This run uses the IHP SG13G2 PDK with a modified .lib file. The gates' delay, capacitance and power values were changed, so the results differ from those of the original IHP SG13G2. The other PDK files (.lef, .gds, wire RC) are unchanged.

**config.mk**
```make
export PLATFORM = ihp-sg13g2
export DESIGN_NAME = pos_minterm_sweep
export DESIGN_NICKNAME = d
export VERILOG_FILES = /design/src/rtl/pos_sweep_pkg.sv /design/src/rtl/pos_clause_eval.sv /design/src/rtl/pos_minterm_sweep.sv
export SDC_FILE = /design/constraint.sdc
export NUM_CORES = 1
export LEC_CHECK = 0
export BUFFER_PORTS_ARGS = -buffer_cell sg13g2_buf_2
export CORE_ASPECT_RATIO = 2
export CORE_MARGIN = 20
export CORE_UTILIZATION = 60
export CTS_CLUSTER_SIZE = 4
export DETAILED_ROUTE_END_ITERATION = 12
export GPL_TIMING_DRIVEN = 0
export LIB_FILES = /design/modified/sg13g2_stdcell_typ_1p20V_25C.lib
export PLACE_DENSITY = 0.91
export SLEW_MARGIN = 20
export SYNTH_ARGS = -nofsm -noshare
export SYNTH_HDL_FRONTEND = slang
export SYNTH_SLANG_ARGS = --single-unit
```
**constraint.sdc**
```tcl
create_clock -name clk -period 2.45 [get_ports clk]
set_input_delay 0.735 -clock clk [delete_from_list [all_inputs] [get_ports clk]]
set_output_delay 0.735 -clock clk [all_outputs]
set_load 0.1 [all_outputs]
```
**src/rtl/pos_sweep_pkg.sv**
```systemverilog
// pos_sweep_pkg: shared types and constants for the POS minterm sweeper.
//   state_t       - sweep controller states (IDLE, SCAN, DRAIN)
//   *_VARS/*_CLAUSES limits - legal parameter ranges
//   POS_DEF/NEG_DEF - default masks for F = (A+B)(C+D)E with 5 vars, 3 clauses
//   sweep_size()  - number of input vectors visited for a given width
//   params_legal() - range check helper for parameter sets
package pos_sweep_pkg;

  typedef enum logic [1:0] {
    IDLE  = 2'd0,
    SCAN  = 2'd1,
    DRAIN = 2'd2
  } state_t;

  localparam int MIN_VARS    = 2;
  localparam int MAX_VARS    = 16;
  localparam int MIN_CLAUSES = 1;
  localparam int MAX_CLAUSES = 16;

  // Clause 0 sits in the low 5 bits: clause0 = A+B, clause1 = C+D, clause2 = E.
  localparam logic [14:0] POS_DEF = {5'b00001, 5'b00110, 5'b11000};
  localparam logic [14:0] NEG_DEF = 15'b0;

  function automatic int sweep_size(input int n_vars);
    return 1 << n_vars;
  endfunction

  function automatic bit params_legal(input int n_vars, input int n_clauses);
    return (n_vars >= MIN_VARS) && (n_vars <= MAX_VARS) &&
           (n_clauses >= MIN_CLAUSES) && (n_clauses <= MAX_CLAUSES);
  endfunction

endpackage

```
**src/rtl/pos_clause_eval.sv**
```systemverilog
// pos_clause_eval: combinational product-of-sums evaluator.
//   vec      - input vector, bit N_VARS-1 = A (MSB)
//   pos_mask - clause k at [k*N_VARS +: N_VARS], set bit = uncomplemented literal
//   neg_mask - same layout, set bit = complemented literal
//   f        - AND over all clauses of (OR of selected literals)
// A clause with no literals evaluates 0, which forces f to 0.
module pos_clause_eval
  import pos_sweep_pkg::*;
#(
  parameter int N_VARS    = 5,
  parameter int N_CLAUSES = 3
) (
  input  logic [N_VARS-1:0]           vec,
  input  logic [N_CLAUSES*N_VARS-1:0] pos_mask,
  input  logic [N_CLAUSES*N_VARS-1:0] neg_mask,
  output logic                        f
);

  always_comb begin
    f = 1'b1;
    for (int k = 0; k < N_CLAUSES; k++) begin
      f = f & ((|(vec & pos_mask[k*N_VARS +: N_VARS])) |
               (|(~vec & neg_mask[k*N_VARS +: N_VARS])));
    end
  end

endmodule

```
**src/rtl/pos_minterm_sweep.sv**
```systemverilog
// pos_minterm_sweep: run-time programmable POS function with a minterm sweeper.
//   clk, rst_n        - clock, synchronous active-low reset
//   start             - begin a sweep (only honoured in IDLE)
//   pos_mask/neg_mask - clause literal masks, latched on an accepted start
//   busy, done        - sweep in progress / one-cycle end-of-sweep pulse
//   m_valid/m_ready/m_index - minterm output stream
//   count             - minterms found in the current or last sweep
//   eval_in/eval_out  - combinational spot evaluation on the live masks
//   state             - controller state, for observation
//
// Output handshake: a beat transfers on a rising clk edge where m_valid and
// m_ready are both 1. Once m_valid is raised, m_index stays stable until the
// beat transfers; m_valid never drops without a transfer (except on reset).
module pos_minterm_sweep
  import pos_sweep_pkg::*;
#(
  parameter int N_VARS    = 5,
  parameter int N_CLAUSES = 3
) (
  input  logic                        clk,
  input  logic                        rst_n,
  input  logic                        start,
  input  logic [N_CLAUSES*N_VARS-1:0] pos_mask,
  input  logic [N_CLAUSES*N_VARS-1:0] neg_mask,
  output logic                        busy,
  output logic                        done,
  output logic                        m_valid,
  input  logic                        m_ready,
  output logic [N_VARS-1:0]           m_index,
  output logic [N_VARS:0]             count,
  input  logic [N_VARS-1:0]           eval_in,
  output logic                        eval_out,
  output state_t                      state
);

  localparam logic [N_VARS:0] IDX_LAST = {1'b0, {N_VARS{1'b1}}};

  state_t                      state_n;
  logic [N_VARS:0]             idx, idx_n;
  logic [N_CLAUSES*N_VARS-1:0] pos_q, pos_n;
  logic [N_CLAUSES*N_VARS-1:0] neg_q, neg_n;
  logic                        m_valid_n;
  logic [N_VARS-1:0]           m_index_n;
  logic [N_VARS:0]             count_n;
  logic                        done_n;
  logic                        f_scan;
  logic                        advance;

  // Sweep evaluator works on the snapshot taken at start.
  pos_clause_eval #(
    .N_VARS   (N_VARS),
    .N_CLAUSES(N_CLAUSES)
  ) u_scan_eval (
    .vec     (idx[N_VARS-1:0]),
    .pos_mask(pos_q),
    .neg_mask(neg_q),
    .f       (f_scan)
  );

  // Spot evaluator follows the live mask inputs.
  pos_clause_eval #(
    .N_VARS   (N_VARS),
    .N_CLAUSES(N_CLAUSES)
  ) u_spot_eval (
    .vec     (eval_in),
    .pos_mask(pos_mask),
    .neg_mask(neg_mask),
    .f       (eval_out)
  );

  // The output register can take a new value when empty or being drained.
  assign advance = !m_valid || m_ready;
  assign busy    = (state != IDLE);

  always_comb begin
    state_n   = state;
    idx_n     = idx;
    pos_n     = pos_q;
    neg_n     = neg_q;
    m_valid_n = m_valid;
    m_index_n = m_index;
    count_n   = count;
    done_n    = 1'b0;
    case (state)
      IDLE: begin
        if (start) begin
          pos_n   = pos_mask;
          neg_n   = neg_mask;
          idx_n   = '0;
          count_n = '0;
          state_n = SCAN;
        end
      end
      SCAN: begin
        if (advance) begin
          if (f_scan) begin
            m_index_n = idx[N_VARS-1:0];
            m_valid_n = 1'b1;
            count_n   = count + 1'b1;
          end else begin
            m_valid_n = 1'b0;
          end
          idx_n = idx + 1'b1;
          if (idx == IDX_LAST) begin
            state_n = DRAIN;
          end
        end
      end
      DRAIN: begin
        if (advance) begin
          m_valid_n = 1'b0;
          done_n    = 1'b1;
          state_n   = IDLE;
        end
      end
      default: begin
        state_n   = IDLE;
        m_valid_n = 1'b0;
      end
    endcase
  end

  always_ff @(posedge clk) begin
    if (!rst_n) begin
      state   <= IDLE;
      idx     <= '0;
      pos_q   <= '0;
      neg_q   <= '0;
      m_valid <= 1'b0;
      m_index <= '0;
      count   <= '0;
      done    <= 1'b0;
    end else begin
      state   <= state_n;
      idx     <= idx_n;
      pos_q   <= pos_n;
      neg_q   <= neg_n;
      m_valid <= m_valid_n;
      m_index <= m_index_n;
      count   <= count_n;
      done    <= done_n;
    end
  end

endmodule

```
**ihp-sg13g2_excerpts/config.mk**
```make
# Excerpt of ihp-sg13g2/config.mk
# A value set with ?= is a default, which the design's own settings replace.
export DONT_USE_CELLS += \
sg13g2_lgcp_1 \
sg13g2_sighold \
sg13g2_slgcp_1 \
sg13g2_dfrbp_2
export IO_PLACER_V ?= Metal2
export IO_PLACER_H ?= Metal3
export CORE_MARGIN ?= 17.5
export PLACE_DENSITY ?= 0.65
export MIN_ROUTING_LAYER    ?= Metal2
export MAX_ROUTING_LAYER    ?= Metal5
```
**ihp-sg13g2_excerpts/tech.lef**
```lef
# Excerpt of ihp-sg13g2/lef/sg13g2_tech.lef
LAYER Metal2
  TYPE ROUTING ;
  DIRECTION VERTICAL ;
  PITCH 0.48 ;
  WIDTH 0.20 ;
END Metal2
LAYER Metal3
  TYPE ROUTING ;
  DIRECTION HORIZONTAL ;
  PITCH 0.42 ;
  WIDTH 0.20 ;
END Metal3
LAYER Metal4
  TYPE ROUTING ;
  DIRECTION VERTICAL ;
  PITCH 0.48 ;
  WIDTH 0.20 ;
END Metal4
LAYER Metal5
  TYPE ROUTING ;
  DIRECTION HORIZONTAL ;
  PITCH 0.42 ;
  WIDTH 0.20 ;
END Metal5
# Excerpt of ihp-sg13g2/lef/sg13g2_stdcell.lef
SITE CoreSite
  CLASS CORE ;
  SIZE 0.48 BY 3.78 ;
END CoreSite
```
**ihp-sg13g2_excerpts/setRC.tcl**
```tcl
# Excerpt of ihp-sg13g2/setRC.tcl
# Resistance in kohm and capacitance in pF, per um of wire. Final timing uses extracted values instead.
set_layer_rc -layer Metal2 -resistance 2.53519E-03 -capacitance 1.69121E-04
set_layer_rc -layer Metal3 -resistance 1.54329E-03 -capacitance 1.82832E-04
set_layer_rc -layer Metal4 -resistance 6.31424E-04 -capacitance 1.66454E-04
set_layer_rc -layer Metal5 -resistance 6.84051E-04 -capacitance 8.57431E-05
set_wire_rc -signal -resistance 2.07259E-03 -capacitance 1.73072E-04
set_wire_rc -clock -resistance 2.48603E-03 -capacitance 1.44812E-04
```
**ihp-sg13g2_excerpts/modified/cells.lib**
```liberty
/* modified .lib (not the original values) */
/* Excerpt of the modified library that the flow read. It holds, for a selection of cell families,
   the type with the most instances after synthesis of run 1. It also covers part of the worst setup
   path after layout of run 1. Some of that path's arcs have their delay table, with only the index
   points near the path's slews and loads. Where several tables fit an arc's edges, the slowest sets
   its delay; tables that set no delay on this path are left out. The other tables are samples, cut
   to their first index points. Other cells, attributes and tables are omitted. */
/* /design/modified/sg13g2_stdcell_typ_1p20V_25C.lib (modified) */
library (sg13g2_stdcell_typ_1p20V_25C) {
  delay_model : table_lookup;
  capacitive_load_unit (1,pf);
  leakage_power_unit : "1pW";
  time_unit : "1ns";
  voltage_unit : "1V";
  input_threshold_pct_fall : 50;
  input_threshold_pct_rise : 50;
  nom_voltage : 1.2;
  output_threshold_pct_fall : 50;
  output_threshold_pct_rise : 50;
  slew_lower_threshold_pct_fall : 20;
  slew_lower_threshold_pct_rise : 20;
  slew_upper_threshold_pct_fall : 80;
  slew_upper_threshold_pct_rise : 80;
  power_lut_template (POWER_7x7ds1) {
    variable_1 : input_transition_time;
    variable_2 : total_output_net_capacitance;
  }
  lu_table_template (TIMING_DELAY_7x7ds1) {
    variable_1 : input_net_transition;
    variable_2 : total_output_net_capacitance;
  }
  power_lut_template (passive_POWER_7x1ds1) {
    variable_1 : input_transition_time;
  }
  cell (sg13g2_a21oi_1) {
    area : 9.072;
    cell_leakage_power : 137.372;
    pin (Y) {
      direction : "output";
      function : "!((A1*A2)+B1)";
    }
    pin (A1) {
      direction : "input";
      capacitance : 0.00424963;
    }
    pin (A2) {
      direction : "input";
      capacitance : 0.00429978;
    }
    pin (B1) {
      direction : "input";
      capacitance : 0.00405839;
    }
  }
  cell (sg13g2_a221oi_1) {
    area : 14.5152;
    pin (Y) {
      direction : "output";
      function : "!((A1*A2)+(B1*B2)+C1)";
      timing () {
        related_pin : "C1";
        timing_sense : negative_unate;
        timing_type : combinational;
        when : "(!A1 * !A2 * B1 * !B2)";
        cell_fall (TIMING_DELAY_7x7ds1) {
          index_1 ("0.0186, 0.0966, 0.174");
          index_2 ("0.001, 0.0234");
          values ( \
            "0.0342259, 0.104256", \
            "0.0683348, 0.167609", \
            "0.0867586, 0.215352" \
          );
        }
      }
    }
    pin (A1) {
      direction : "input";
      capacitance : 0.00418284;
    }
    pin (A2) {
      direction : "input";
      capacitance : 0.00423348;
    }
    pin (B1) {
      direction : "input";
      capacitance : 0.00412359;
    }
    pin (B2) {
      direction : "input";
      capacitance : 0.00425903;
    }
    pin (C1) {
      direction : "input";
      capacitance : 0.00402682;
    }
  }
  cell (sg13g2_and2_1) {
    area : 9.072;
    cell_leakage_power : 221.552;
    pin (X) {
      direction : "output";
      function : "(A*B)";
      timing () {
        related_pin : "A";
        timing_sense : positive_unate;
        timing_type : combinational;
        cell_rise (TIMING_DELAY_7x7ds1) {
          index_1 ("0.0186, 0.0966");
          index_2 ("0.001, 0.0234");
          values ( \
            "0.0808829, 0.1648", \
            "0.120154, 0.205259" \
          );
        }
      }
      internal_power () {
        related_pin : "B";
        rise_power (POWER_7x7ds1) {
          index_1 ("0.0186, 0.0966, 0.174");
          index_2 ("0.001, 0.0234, 0.039");
          values ( \
            "0.00770789, 0.00810488, 0.0081072", \
            "0.00746471, 0.00782009, 0.00791511", \
            "0.00742041, 0.00771665, 0.00775094" \
          );
        }
      }
    }
    pin (A) {
      direction : "input";
      capacitance : 0.00289852;
    }
    pin (B) {
      direction : "input";
      capacitance : 0.00289118;
    }
  }
  cell (sg13g2_buf_1) {
    area : 7.2576;
    cell_leakage_power : 206.293;
    pin (X) {
      direction : "output";
      function : "A";
    }
    pin (A) {
      direction : "input";
      capacitance : 0.00307821;
    }
  }
  cell (sg13g2_buf_2) {
    area : 9.072;
    pin (X) {
      direction : "output";
      function : "A";
      timing () {
        related_pin : "A";
        timing_sense : positive_unate;
        timing_type : combinational;
        cell_fall (TIMING_DELAY_7x7ds1) {
          index_1 ("0.0186, 0.0966, 0.174");
          index_2 ("0.001, 0.0468, 0.078");
          values ( \
            "0.0579953, 0.11644, 0.149821", \
            "0.0924623, 0.152142, 0.185603", \
            "0.115123, 0.176612, 0.210219" \
          );
        }
      }
    }
    pin (A) {
      direction : "input";
      capacitance : 0.00356219;
    }
  }
  cell (sg13g2_buf_4) {
    area : 14.5152;
    pin (X) {
      direction : "output";
      function : "A";
      timing () {
        related_pin : "A";
        timing_sense : positive_unate;
        timing_type : combinational;
        cell_fall (TIMING_DELAY_7x7ds1) {
          index_1 ("0.0966, 0.174, 0.3294");
          index_2 ("0.0936, 0.156");
          values ( \
            "0.156802, 0.190594", \
            "0.18223, 0.215991", \
            "0.220195, 0.254073" \
          );
        }
      }
    }
    pin (A) {
      direction : "input";
      capacitance : 0.00503492;
    }
  }
  cell (sg13g2_dfrbpq_1) {
    area : 48.9888;
    cell_leakage_power : 581.988;
    pin (Q) {
      direction : "output";
      function : "IQ";
      timing () {
        related_pin : "CLK";
        timing_sense : non_unate;
        timing_type : rising_edge;
        cell_rise (TIMING_DELAY_7x7ds1) {
          index_1 ("0.0186, 0.0966");
          index_2 ("0.001, 0.0234");
          values ( \
            "0.232905, 0.330118", \
            "0.288886, 0.386956" \
          );
        }
      }
    }
    pin (CLK) {
      direction : "input";
      capacitance : 0.00407143;
      internal_power () {
        rise_power (passive_POWER_7x1ds1) {
          index_1 ("0.0186, 0.0966");
          values ( \
            "0.00762229, 0.00735574" \
          );
        }
      }
    }
    pin (D) {
      direction : "input";
      capacitance : 0.00208684;
    }
    pin (RESET_B) {
      direction : "input";
      capacitance : 0.00747739;
    }
    ff (IQ,IQN) {
      clear : "RESET_B'";
      clocked_on : "CLK";
      next_state : "D";
    }
  }
  cell (sg13g2_inv_1) {
    area : 5.4432;
    cell_leakage_power : 85.6844;
    pin (Y) {
      direction : "output";
      function : "!(A)";
      timing () {
        related_pin : "A";
        timing_sense : negative_unate;
        timing_type : combinational;
        cell_rise (TIMING_DELAY_7x7ds1) {
          index_1 ("0.0186, 0.0966");
          index_2 ("0.001, 0.0234");
          values ( \
            "0.0283793, 0.117158", \
            "0.0549701, 0.175783" \
          );
        }
      }
    }
    pin (A) {
      direction : "input";
      capacitance : 0.00335492;
    }
  }
  cell (sg13g2_mux2_1) {
    area : 18.144;
    cell_leakage_power : 386.752;
    pin (X) {
      direction : "output";
      function : "(!S*A0)+(S*A1)";
      timing () {
        related_pin : "A0";
        timing_sense : positive_unate;
        timing_type : combinational;
        cell_rise (TIMING_DELAY_7x7ds1) {
          index_1 ("0.0186, 0.0966");
          index_2 ("0.001, 0.0234, 0.039");
          values ( \
            "0.087094, 0.164946, 0.213881", \
            "0.126244, 0.204463, 0.253504" \
          );
        }
      }
      internal_power () {
        related_pin : "S";
        rise_power (POWER_7x7ds1) {
          index_1 ("0.0186, 0.0966");
          index_2 ("0.001, 0.0234, 0.039");
          values ( \
            "0.00943984, 0.00983566, 0.00986426", \
            "0.00934485, 0.0097206, 0.00978134" \
          );
        }
      }
    }
    pin (A0) {
      direction : "input";
      capacitance : 0.00311422;
    }
    pin (A1) {
      direction : "input";
      capacitance : 0.00323076;
    }
    pin (S) {
      direction : "input";
      capacitance : 0.00565635;
    }
  }
  cell (sg13g2_nand2_1) {
    area : 7.2576;
    cell_leakage_power : 87.7452;
    pin (Y) {
      direction : "output";
      function : "!(A*B)";
    }
    pin (A) {
      direction : "input";
      capacitance : 0.00328996;
    }
    pin (B) {
      direction : "input";
      capacitance : 0.00339506;
    }
  }
  cell (sg13g2_nand3_1) {
    area : 9.072;
    pin (Y) {
      direction : "output";
      function : "!(A*B*C)";
      timing () {
        related_pin : "C";
        timing_sense : negative_unate;
        timing_type : combinational;
        cell_fall (TIMING_DELAY_7x7ds1) {
          index_1 ("0.174, 0.3294, 0.6408");
          index_2 ("0.001, 0.0234");
          values ( \
            "0.120866, 0.302721", \
            "0.149131, 0.357469", \
            "0.186012, 0.448148" \
          );
        }
      }
    }
    pin (A) {
      direction : "input";
      capacitance : 0.00328294;
    }
    pin (B) {
      direction : "input";
      capacitance : 0.00343082;
    }
    pin (C) {
      direction : "input";
      capacitance : 0.00339625;
    }
  }
  cell (sg13g2_nor2_1) {
    area : 7.2576;
    cell_leakage_power : 141.799;
    pin (Y) {
      direction : "output";
      function : "!(A+B)";
    }
    pin (A) {
      direction : "input";
      capacitance : 0.00361841;
    }
    pin (B) {
      direction : "input";
      capacitance : 0.00347368;
    }
  }
  cell (sg13g2_nor3_1) {
    area : 9.072;
    pin (Y) {
      direction : "output";
      function : "!(A+B+C)";
      timing () {
        related_pin : "C";
        timing_sense : negative_unate;
        timing_type : combinational;
        cell_rise (TIMING_DELAY_7x7ds1) {
          index_1 ("0.0966, 0.174, 0.3294");
          index_2 ("0.001, 0.0234");
          values ( \
            "0.0751323, 0.268201", \
            "0.0906138, 0.296708", \
            "0.112264, 0.352933" \
          );
        }
      }
    }
    pin (A) {
      direction : "input";
      capacitance : 0.00358307;
    }
    pin (B) {
      direction : "input";
      capacitance : 0.00359649;
    }
    pin (C) {
      direction : "input";
      capacitance : 0.00344952;
    }
  }
  cell (sg13g2_o21ai_1) {
    area : 9.072;
    cell_leakage_power : 148.169;
    pin (Y) {
      direction : "output";
      function : "!((A1+A2)*B1)";
      timing () {
        related_pin : "A2";
        timing_sense : negative_unate;
        timing_type : combinational;
        cell_rise (TIMING_DELAY_7x7ds1) {
          index_1 ("0.0186, 0.0966");
          index_2 ("0.001, 0.0234, 0.039");
          values ( \
            "0.0941589, 0.348346, 0.521215", \
            "0.141515, 0.405707, 0.579143" \
          );
        }
      }
    }
    pin (A1) {
      direction : "input";
      capacitance : 0.00407958;
    }
    pin (A2) {
      direction : "input";
      capacitance : 0.00404213;
    }
    pin (B1) {
      direction : "input";
      capacitance : 0.00388365;
    }
  }
  cell (sg13g2_or2_1) {
    area : 9.072;
    cell_leakage_power : 135.576;
    pin (X) {
      direction : "output";
      function : "(A+B)";
      timing () {
        related_pin : "A";
        timing_sense : positive_unate;
        timing_type : combinational;
        cell_rise (TIMING_DELAY_7x7ds1) {
          index_1 ("0.0186, 0.0966, 0.174");
          index_2 ("0.001, 0.0234, 0.039");
          values ( \
            "0.0496027, 0.10766, 0.145881", \
            "0.0823068, 0.140825, 0.179092", \
            "0.103397, 0.16268, 0.200912" \
          );
        }
      }
    }
    pin (A) {
      direction : "input";
      capacitance : 0.0025675;
    }
    pin (B) {
      direction : "input";
      capacitance : 0.002389;
    }
  }
  cell (sg13g2_tiehi) {
    area : 7.2576;
    cell_leakage_power : 85.9378;
    pin (L_HI) {
      direction : "output";
      function : "1";
    }
  }
  cell (sg13g2_xor2_1) {
    area : 14.5152;
    cell_leakage_power : 258.744;
    pin (X) {
      direction : "output";
      function : "(A^B)";
      timing () {
        related_pin : "A";
        timing_sense : non_unate;
        timing_type : combinational;
        cell_rise (TIMING_DELAY_7x7ds1) {
          index_1 ("0.0186, 0.0966");
          index_2 ("0.001, 0.0234, 0.039");
          values ( \
            "0.0974855, 0.316507, 0.466515", \
            "0.144984, 0.371453, 0.521949" \
          );
        }
      }
    }
    pin (A) {
      direction : "input";
      capacitance : 0.00695178;
    }
    pin (B) {
      direction : "input";
      capacitance : 0.00621409;
    }
  }
}
```
Results with the modified .lib:
; ---- Word-level counts from Yosys, hierarchy flattened
; Cells that the tools add are included.
[word_totals]
out_inout_bits = 17
wordCells = 83
input_bits = 39
ff_bits = 51
[classes]
n_eq_ne = 8
n_reduce_logical = 24
bitwise = 25
muxes = 16
n_addsub = 2
[ops]
columns = operator, n
row1 = 5-bit bitwise AND, 12
row2 = 5-bit OR reduction, 12
row3 = 6-bit two-way mux, 4
row4 = 6-bit case mux with 2 select lines, 2
row5 = "6-bit by 1-bit adder with 6-bit output, second input constant", 2
row6 = "2-bit != test, second input constant", 5
row7 = 5-bit NOT, 2
row8 = 3-bit AND reduction, 3
row9 = 2-bit two-way mux, 4
row10 = 4-bit AND reduction, 2
row11 = "6-bit by 5-bit == test with 1-bit output, second input constant", 1
row12 = 1-bit OR, 6
row13 = 2-bit case mux with 3 select lines, 1
row14 = 1-bit bitwise AND, 4
row15 = 1-bit two-way mux, 4
row16 = 2-bit AND reduction, 2
row17 = 2-bit nonzero test, 2
row18 = 1-bit case mux with 3 select lines, 1
row19 = "2-bit by 1-bit == test with 1-bit output, second input constant", 1
row20 = "2-bit == test, second input constant", 1
row21 = 2-bit zero test, 1
row22 = 1-bit zero test, 1
row23 = 1-bit logical OR, 1
row24 = 1-bit NOT, 1

; ---- Logic depth before layout (Yosys ltp)
; Gate-level depths: netlist of run 1.
[logic_depth]
word_depth = 9
ltp_mapped = 7

; ---- By module
; From an unflattened synthesis of run 1, not the netlist that was laid out.
[unflattened]
cells_unflattened = 293
hier_area_um2 = 5042.1
[modules_own_cells]
columns = mod, instances, cells_per_inst, area_per_inst_um2
row1 = pos_minterm_sweep, 1, 247, 4349.0
row2 = pos_clause_eval, 2, 23, 346.6

; ---- Least setup slack after synthesis of run 1
; OpenSTA, ideal clock, no wires.
[synth_path]
kind = input port to output port
from = input eval_in[0]
to = output eval_out
path_slack_ns = -0.549
t_arrival_ns = 2.264
t_required_ns = 1.715
cell_stages = 3
path_buffers = 0
path_cell_list = mux2_1 nor4_1 a221oi_1
[synth_via]
elab_chain_len = 6
elab_cells_between_ends = 18
[synth_rtl]
columns = item, line_no
row1 = "start, declared", pos_minterm_sweep.sv:31  ; input logic [N_VARS-1:0] eval_in,
row2 = 5-bit NOT, pos_clause_eval.sv:23  ; (|(~vec & neg_mask[k*N_VARS +: N_VARS])));
row3 = 5-bit bitwise AND, pos_clause_eval.sv:23
row4 = 5-bit OR reduction, pos_clause_eval.sv:23
row5 = 1-bit OR, pos_clause_eval.sv:22  ; f = f & ((|(vec & pos_mask[k*N_VARS +: N_VARS])) |
row6 = 1-bit bitwise AND, pos_clause_eval.sv:22
row7 = 1-bit bitwise AND (*), pos_clause_eval.sv:22
row8 = "end, declared", pos_minterm_sweep.sv:32  ; output logic eval_out,
; Every way passes the cells marked *; elsewhere a longest branch is shown, timed or not.

; ---- Worst setup path after layout of run 1
[layout_path]
from = input eval_in[2]
to = output eval_out
; The elaborated chain is that of the path after synthesis.

; ---- The excerpt's cells in the synthesized netlist of run 1
[synth_cells_by_type]
columns = cell, n, total_area_um2
row1 = dfrbpq_1, 51, 2498.4
row2 = mux2_1, 47, 852.8
row3 = nand2_1, 27, 196.0
row4 = and2_1, 26, 235.9
row5 = a21oi_1, 19, 172.4
row6 = nand3_1, 18, 163.3
row7 = nor2_1, 18, 130.6
row8 = o21ai_1, 13, 117.9
row9 = buf_1, 11, 79.8
row10 = inv_1, 5, 27.2
row11 = xor2_1, 3, 43.5
row12 = nor3_1, 3, 27.2
row13 = a221oi_1, 1, 14.5
row14 = buf_4, 1, 14.5
row15 = buf_2, 1, 9.1
row16 = or2_1, 1, 9.1
row17 = tiehi, 1, 7.3
row18 = other types (12), 41, 462.5
row19 = all cells, 287, 5062.0

; ---- Cell delays on the worst setup path of the routed design of run 1
; Loads are pin plus wire capacitance. Wire resistance can move a delay away from a plain table lookup.
[layout_launch]
kind = input port to output port
input_arrival_ns = 0.7350
[layout_path_arcs]
columns = cell, pins, edge_in_out, wire_delay_in_ns, input_transition_ns, load_cap_pF, cell_delay_ns, t_out_ns
row1 = buf_2, A->X, fall->fall, 0.0000, 0.0001, 0.0353, 0.0928, 0.8278
row2 = o21ai_1, A2->Y, fall->rise, 0.0010, 0.0624, 0.0079, 0.2003, 1.0292
row3 = nand3_1, C->Y, rise->fall, 0.0001, 0.1830, 0.0118, 0.2106, 1.2399
row4 = nor3_1, C->Y, fall->rise, 0.0002, 0.1598, 0.0053, 0.1269, 1.3670
row5 = a221oi_1, C1->Y, rise->fall, 0.0000, 0.1144, 0.0060, 0.0962, 1.4633
row6 = buf_4, A->X, fall->fall, 0.0001, 0.1457, 0.1050, 0.1781, 1.6414
[layout_path_end]
t_arrival_ns = 1.6430
t_required_ns = 1.7150
path_slack_ns = 0.0720

Results with the modified .lib:
==> summary.md, run 1 <==
| Metric | Value |
|---|---|
| Routed wl Metal4 | `~1100 um` |
| Kind of critical path | `input pin to output pin` |
| Clk Latency, worst-skew pair | `between 0.2 and 0.25 ns` |
| Hold Path Origin | `neg_q[13]` |
| # diodes | `0` |
| CTS tree | `built` |
| Io pins | `56` |
| Pre-CTS setup slack | `0.03950 ns` |
| PnR Total Power | `1.428 mW` |
| CP required | `1.71 ns` |
| Compound-Gate Fraction of Synth Area | `7.918%` |
| Antenna violations before repair | `0` |
| Total CTS buffers | `9` |
| Achievable frequency | `0.4205 GHz` |
| Critical path cell sequence | `buf_2, o21ai_1, nand3_1, nor3_1, a221oi_1, buf_4` |
| Max incr delay on CP | `0.21 ns` |
| Critical Path Stages | `6` |
| Initial core utilization | `63.09%` |
| Crit path launch | `eval_in[2]` |
| Layout area overhead | `22.62%` |
| #FFs+latches synth | `about 50` |
| DR DRC count | `0` |
| Routability congestion estimate | `0.5273` |
| Via Count | `between 2k and 3k` |
| Worst setup endpoint | `eval_out` |
| Synth top area share | `49.36%` |
| Rows | `33` |
| Worst-path clk slew | `0.05 ns` |
| Hold Vio Cnt, Final | `0` |
| DR WL/cell | `25.82 um` |
| Peak VDD IR | `~5.3 mV` |
| Pins over their fanout limit | `0` |
| Leak | `215.3 nW` |
| Post-synthesis cell area | `5062 um2` |
| Worst r2r dst | `count[3]` |
| XOR/XNOR Fraction of Synth Area | `0.8602%` |
| Final WL | `10840 um` |
| Full die area | `17830 um2` |
| Post-DP HPWL | `8827 um` |
| Register area share after synthesis | `49.36%` |
| Port buffer count | `55` |
| FF-to-FF path depth | `9` |
| Worst r2r src | `idx[0]` |
| CP Capture Type | `output pin` |
| Slew HR | `86.20%` |
| Post-detailed-route count of antenna-violating nets | `0` |
| Nets@finish | `between 400 and 500` |
| Buf/Inv on CP | `2` |
| Vias in the first global route | `2460` |
| Post-Synthesis Mean Instance Area | `17.64 um2` |
| Final core utilization | `77.36%` |
| Hold crit path type | `register to register` |
| Mux cell area share after synthesis | `16.85%` |
| Fraction of layout cells with a size suffix above 1 | `roughly 18%` |
| Final Worst Setup Slack | `0.07203 ns` |
| Tap cells | `0` |
| Setup violators final | `0` |
| Yosys top cell by area | `dfrbpq_1` |
| Gr ovfl total | `0` |
| Root Buffer | `buf_4` |
| Aggregate global-route resource usage | `8.923%` |
| Die Y | `169.9 um` |
| Crit Path Max Fanout | `4` |
| Slew Limit Fails | `0` |
| First-pass GRT wire length | `16620 um` |
| RSZ-0062 raised after global routing | `no` |
| Flop-to-flop setup slack | `0.39 ns` |
| Num Clock Sinks | `51` |
| Max-cap violations | `0` |
| Vias per Instance | `5.993` |
| Die Wd | `105.0 um` |
| Post-synthesis simple-gate area fraction | `21.83%` |
| Top delay family on crit path | `simple AND/OR/NAND/NOR gates` |
| Hold_buf cts | `0` |
| Yosys warnings | `1` |
| Status | `finished clean` |
| CTS max path bufs | `2` |
| Postcts setup bufs | `0` |
| Min Tclk post-route | `2.378 ns` |
| Arrival time at the worst endpoint | `1.64 ns` |
| Pin count of the biggest net entering global routing | `9` |
| Netlist cell types | `29` |
| Largest cells by area after synthesis | `dfrbpq_1 49%, mux2_1 17%, and2_1 4.7%` |
| Metal2 WL | `just under 6000 um` |
| Core Region | `8023 um2` |
| Worst hold slack | `0.4670 ns` |
| Worst slew pin tran | `between 0.3 and 0.4 ns` |
| Part of the cycle the worst path needs | `just under 100%` |
| DRT iter0 DRCs | `173` |
| Largest family of logic cells by synthesized area | `simple AND/OR/NAND/NOR gates` |
| Total number of H-tree levels | `3` |
| Worst path slowest cell | `nand3_1` |
| Setup Skew | `0.006143 ns` |
| Pwr Density | `230.1 nW/um2` |
| Cell count after synthesis | `between 200 and 300` |
| First-pass iteration count of the detailed router | `4` |
| Top_reg_cell synth | `dfrbpq_1` |
| Metal3 routed WL | `3834 um` |
| Worst setup SP type | `input pin` |
[per-layer routing]
metal   global-route usage (%)  vias up  part of all wire [%]
Metal1                       -     1264                     -
Metal2                   26.19     1126                    54
Metal3                   10.92      127                    35
Metal4                  0.7467        0                    10
Metal5                       0        -                     0
[layout by cell type, fill, tap and decap left out]
cell	count
buf_2	60
dfrbpq_1	51
tiehi	51
mux2_1	47
nand2_1	27
and2_1	26
buf_1	25
a21oi_1	19
nor2_1	18
nand3_1	18
o21ai_1	13
buf_4	11
nand4_1	10
nand2b_1	9
inv_1	5
nor4_1	5
a22oi_1	5
nor2b_1	4
nor3_1	3
xor2_1	3
a21oi_2	2
a221oi_1	1
buf_8	1
nor4_2	1
and4_1	1
or2_1	1
nand3b_1	1
and3_1	1
a21o_1	1
[cells in the mapped netlist, types with 2 or more instances]
| cell type | count |
|---|---|
| dfrbpq_1 | 51 |
| nor3_1 | 3 |
| inv_1 | 5 |
| and2_1 | 26 |
| mux2_1 | 47 |
| nor4_1 | 5 |
| nand2_1 | 27 |
| nand2b_1 | 9 |
| a22oi_1 | 5 |
| nand4_1 | 10 |
| buf_1 | 11 |
| a21oi_1 | 19 |
| xor2_1 | 3 |
| nor2b_1 | 4 |
| a21oi_2 | 2 |
| nand3_1 | 18 |
| nor2_1 | 18 |
| o21ai_1 | 13 |
[kinds of logic (layout without fill, tap and decap cells)]
family | count (synthesis) | in the layout
compound gates | 41 | 41
xor+xnor | 3 | 3
buf+inv | 19 | 102
flops | 51 | 51
mux | 47 | 47
other cells | 1 | 51
simple gates | 125 | 125
[timing repair]
action                                  in CTS  in global routing
resized for setup                            0                  1
endpoints found under the setup margin       0                  1
endpoints found under the hold margin        0                  0
[power by group]
group	total [mW]	switching [mW]	internal, mW
clock	0.402	0.227	0.175
sequential	0.812	0.0132	0.799
combinational	0.214	0.129	0.0853
[final cells by class]
| type | instances | area [um2] |
|---|---|---|
| flip-flops and latches | 51 | 2498 |
| multi-input cells | 216 | 2402 |
| fillers | 347 | 1816 |
| repair buffers | 69 | 606.0 |
| tie cells | 51 | 370.1 |
| clock buffers | 14 | 176.0 |
| plain buffers | 14 | 127.0 |
| inverters | 5 | 27.22 |
[how the worst min path moves through the flow]
| stage | end | slack (ns) | cells past startpoint |
|---|---|---|---|
| final | neg_q[13] | 0.47 | 2 |
| after global routing | neg_q[13] | 0.49 | 2 |
| after CTS | neg_q[13] | 0.47 | 2 |
| after detailed placement | neg_q[13] | 0.44 | 2 |
| after global placement | pos_q[12] | 0.44 | 2 |
| after floorplan | pos_q[12] | 0.43 | 2 |
[worst register-to-register path, stage delays in order (launching register included)]
cell,delay [ns]
dfrbpq_1,0.31
buf_8,0.09
buf_1,0.21
mux2_1,0.25
nor4_1,0.18
a22oi_1,0.24
buf_1,0.14
buf_1,0.15
nand3_1,0.10
mux2_1,0.20
[metrics by stage]
step / std cells / TNS, ns / cell area (um2)
finish: 420 / 0 / 6207
global placement: 392 / 0 / 5924
global route: 420 / 0 / 6207
floorplan: 337 / -0.5385 / 5425
detailed placement: 406 / 0 / 6026
CTS: 420 / 0 / 6202
[registers in the layout, summed over array words and instances, names as in the netlist]
name     count
state        2
idx          6
m_index      5
m_valid      1
count        6
done         1
neg_q       15
pos_q       15
No activity file was read; power rests on OpenSTA's default activity.
==> run 2, diff against run 1 <==
- CORE_UTILIZATION: 60 -> 35
- PLACE_DENSITY: 0.91 -> 0.59
- clock period: 2.45 -> 2.4 ns (I/O delays scaled with it)
Results with the modified .lib:
==> summary.md, run 2 (synthesis gave the netlist of run 1 again) <==
| Metric | Value |
|---|---|
| Io pins | `56 (unchanged)` |
| Placed cell areas | `6026 um2 (unchanged)` |
| Part of the cycle the worst path needs | `97.40%` |
| Tap cells | `0 (unchanged)` |
| Most common cell after layout, fill and taps aside | `buf_2` |
| WHS Endpoint | `pos_q[12]` |
| FF-to-FF path depth | `8 (-1)` |
| Worst r2r dst | `m_index[2]` |
| Clock power frac | `36.0% (+7.9 points)` |
| Fraction of layout cells with a size suffix above 1 | `18.10% (+0.24 points)` |
| Int Pwr | `1.230 mW (+16%)` |
| Flop-to-flop setup slack | `0.21 ns (-0.18 ns)` |
| Switching fraction of total power | `25.57% (-0.23 points)` |
| Metal3 routed WL | `4245 um (+11%)` |
| Most frequent cells in the layout | `57 x buf_2, 51 x dfrbpq_1, 51 x tiehi` |
| Worst r2r src | `idx[0]` |
| Regs by FF count | `neg_q: 15 flops, pos_q: 15 flops` |
| Final Worst Setup Slack | `0.06252 ns (-0.009512 ns)` |
| Max-cap violations | `0 (unchanged)` |
| Aggregate global-route resource usage | `6.328% (-2.6 points)` |
| Layout area overhead | `26.02%` |
| Gr ovfl total | `0 (unchanged)` |
| Hold crit path type | `register to register` |
| Sequential power share | `50.4% (-6.5 points)` |
| DR DRC count | `0 (unchanged)` |
| Crit Path Max Fanout | `2 (-2)` |
| Num Clock Sinks | `51 (unchanged)` |
| Die Wd | `125.0 um (+19%)` |
| Final instance area | `6379 um2 (+2.8%)` |
| Area occupied by multi-input gates | `2406 um2 (+0.15%)` |
| Fillers | `878 (+150%)` |
| DRT iter0 DRCs | `211 (+22%)` |
| Via Count | `2402 (-4.6%)` |
| Total number of H-tree levels | `3 (unchanged)` |
| Setup TNS Final | `0 ns (unchanged)` |
| CTS max path bufs | `2 (unchanged)` |
| CP required | `1.68 ns (-0.03 ns)` |
| RSZ-0062 raised after global routing | `yes` |
| Setup Skew | `0.002823 ns (-0.003320 ns)` |
| Crit path launch | `neg_mask[7]` |
| Routability congestion estimate | `0.5117 (-3.0%)` |
| Nets@finish | `456 (unchanged)` |
| Worst slew pin tran | `0.4066 ns (+0.06069 ns)` |
| Worst hold slack | `0.4698 ns (+0.002839 ns)` |
| Status | `finished clean` |
| CP Capture Type | `output pin` |
| Register area | `2498 um2 (unchanged)` |
| Metal2 WL | `7125 um (+21%)` |
| Rows | `44 (+33%)` |
| Pwr Density | `259.3 nW/um2 (+13%)` |
| Slew HR | `83.78% (-2.4 points)` |
| Initial core utilization | `36.03% (-27 points)` |
| Peak VDD IR | `3.489 mV (-35%)` |
| Slew Limit Fails | `0 (unchanged)` |
| # diodes | `0 (unchanged)` |
| Leak | `748.0 nW (+250%)` |
| Clk Latency, worst-skew pair | `0.19 ns (-0.05 ns)` |
| First-pass iteration count of the detailed router | `4 (unchanged)` |
| Antenna violations before repair | `0 (unchanged)` |
| Min Tclk post-route | `2.337 ns` |
| Core Region | `14050 um2 (+75%)` |
| Full die area | `26270 um2 (+47%)` |
| CTS tree | `built` |
| Net Sw Power | `423.0 uW (+15%)` |
| Root Buffer | `buf_8` |
| Pin count of the biggest net entering global routing | `9 (unchanged)` |
| Pre-CTS setup slack | `-0.04808 ns (-0.08758 ns)` |
| DR WL/cell | `28.31 um (+9.6%)` |
| Post-detailed-route count of antenna-violating nets | `0 (unchanged)` |
| Post-DP HPWL | `9650 um (+9.3%)` |
| Pins over their fanout limit | `0 (unchanged)` |
| Vias in the first global route | `2335 (-5.1%)` |
| Die Y | `210.1 um (+24%)` |
| Kind of critical path | `input pin to output pin` |
| Hold path depth | `2 (unchanged)` |
| Port buffer count | `55 (unchanged)` |
| Arrival time at the worst endpoint | `1.62 ns (-0.02 ns)` |
| First-pass GRT wire length | `17330 um (+4.2%)` |
| Vias per Instance | `5.719 (-4.6%)` |
| Routed wl Metal4 | `518 um (-53%)` |
| Worst setup SP type | `input pin` |
| Hold Vio Cnt, Final | `0 (unchanged)` |
| Total CTS buffers | `9 (unchanged)` |
| Setup violators final | `0 (unchanged)` |
| Achievable frequency | `~0.43 GHz` |
| Final WL | `11890 um (+9.6%)` |
| Hold Path Origin | `pos_q[12]` |
| Worst-path clk slew | `0.03 ns (-0.02 ns)` |
| Postcts setup bufs | `0 (unchanged)` |
| Combinational cell fraction of total power | `13.7% (-1.3 points)` |
-- run 2: cell types whose count changed in the layout (fill, tap and decap cells not counted) --
| cell | before | now |
|---|---|---|
| nor2_1 | 18 | 17 |
| nor2_2 | 0 | 1 |
| buf_4 | 11 | 2 |
| buf_16 | 0 | 2 |
| buf_2 | 60 | 57 |
| buf_8 | 1 | 11 |
-- run 2: worst max path at each step --
stage | end | depth (start not counted) | slack [ns]
6_report | eval_out | 6 | 0.06
5_1_grt | eval_out | 6 | -0.04
4_1_cts | eval_out | 6 | 0.02
3_5_place_dp | eval_out | 6 | -0.05
3_3_place_gp | eval_out | 6 | -0.04
2_1_floorplan | eval_out | 3 | -0.56
-- run 2: layer usage --
| metal | vias to the layer above | part of all wire, % | track usage [%] |
|---|---|---|---|
| Metal4 | 0 | 4.4 | 0 |
| Metal1 | 1264 | - | - |
| Metal2 | 1062 | 60 | 18.70 |
| Metal5 | - | 0 | 0 |
| Metal3 | 76 | 36 | 7.928 |
-- run 2: layout make-up --
class	instances	share of cell area, %
Buffer	14	1.991
Sequential cell	51	39.16
Multi-Input combinational cell	216	37.71
Tie cell	51	5.802
Inverter	5	0.4266
Timing Repair Buffer	69	10.86
Clock buffer	14	4.039
-- run 2: power by group through the flow --
stage	logic (mW)	clock network, mW	registers (mW)
after floorplan	0.134	0	0.847
after global placement	0.209	0	0.840
after detailed placement	0.218	0	0.842
after CTS	0.220	0.607	0.833
after global routing	0.246	0.635	0.835
final	0.226	0.595	0.833
-- run 2: worst max-delay path, stage by stage --
cell      delay, ns
buf_16         0.05
o21ai_1        0.22
nand3_1        0.21
nor3_1         0.12
a221oi_1       0.10
buf_4          0.19
-- run 2: metrics by stage --
stage / total power [mW] / utilization (%) / std cells
6_report: 1.654 / 45.40 / 420
3_5_place_dp: 1.060 / 42.88 / 406
3_3_place_gp: 1.049 / 42.16 / 392
2_1_floorplan: 0.9808 / - / 337
4_1_cts: 1.660 / 44.80 / 420
5_1_grt: 1.716 / 45.40 / 420
-- run 2: repair_timing --
item	in CTS	in global routing
pin swaps	3	3
hold buffers	0	0
resized for setup	2	6
setup endpoints to repair	1	2
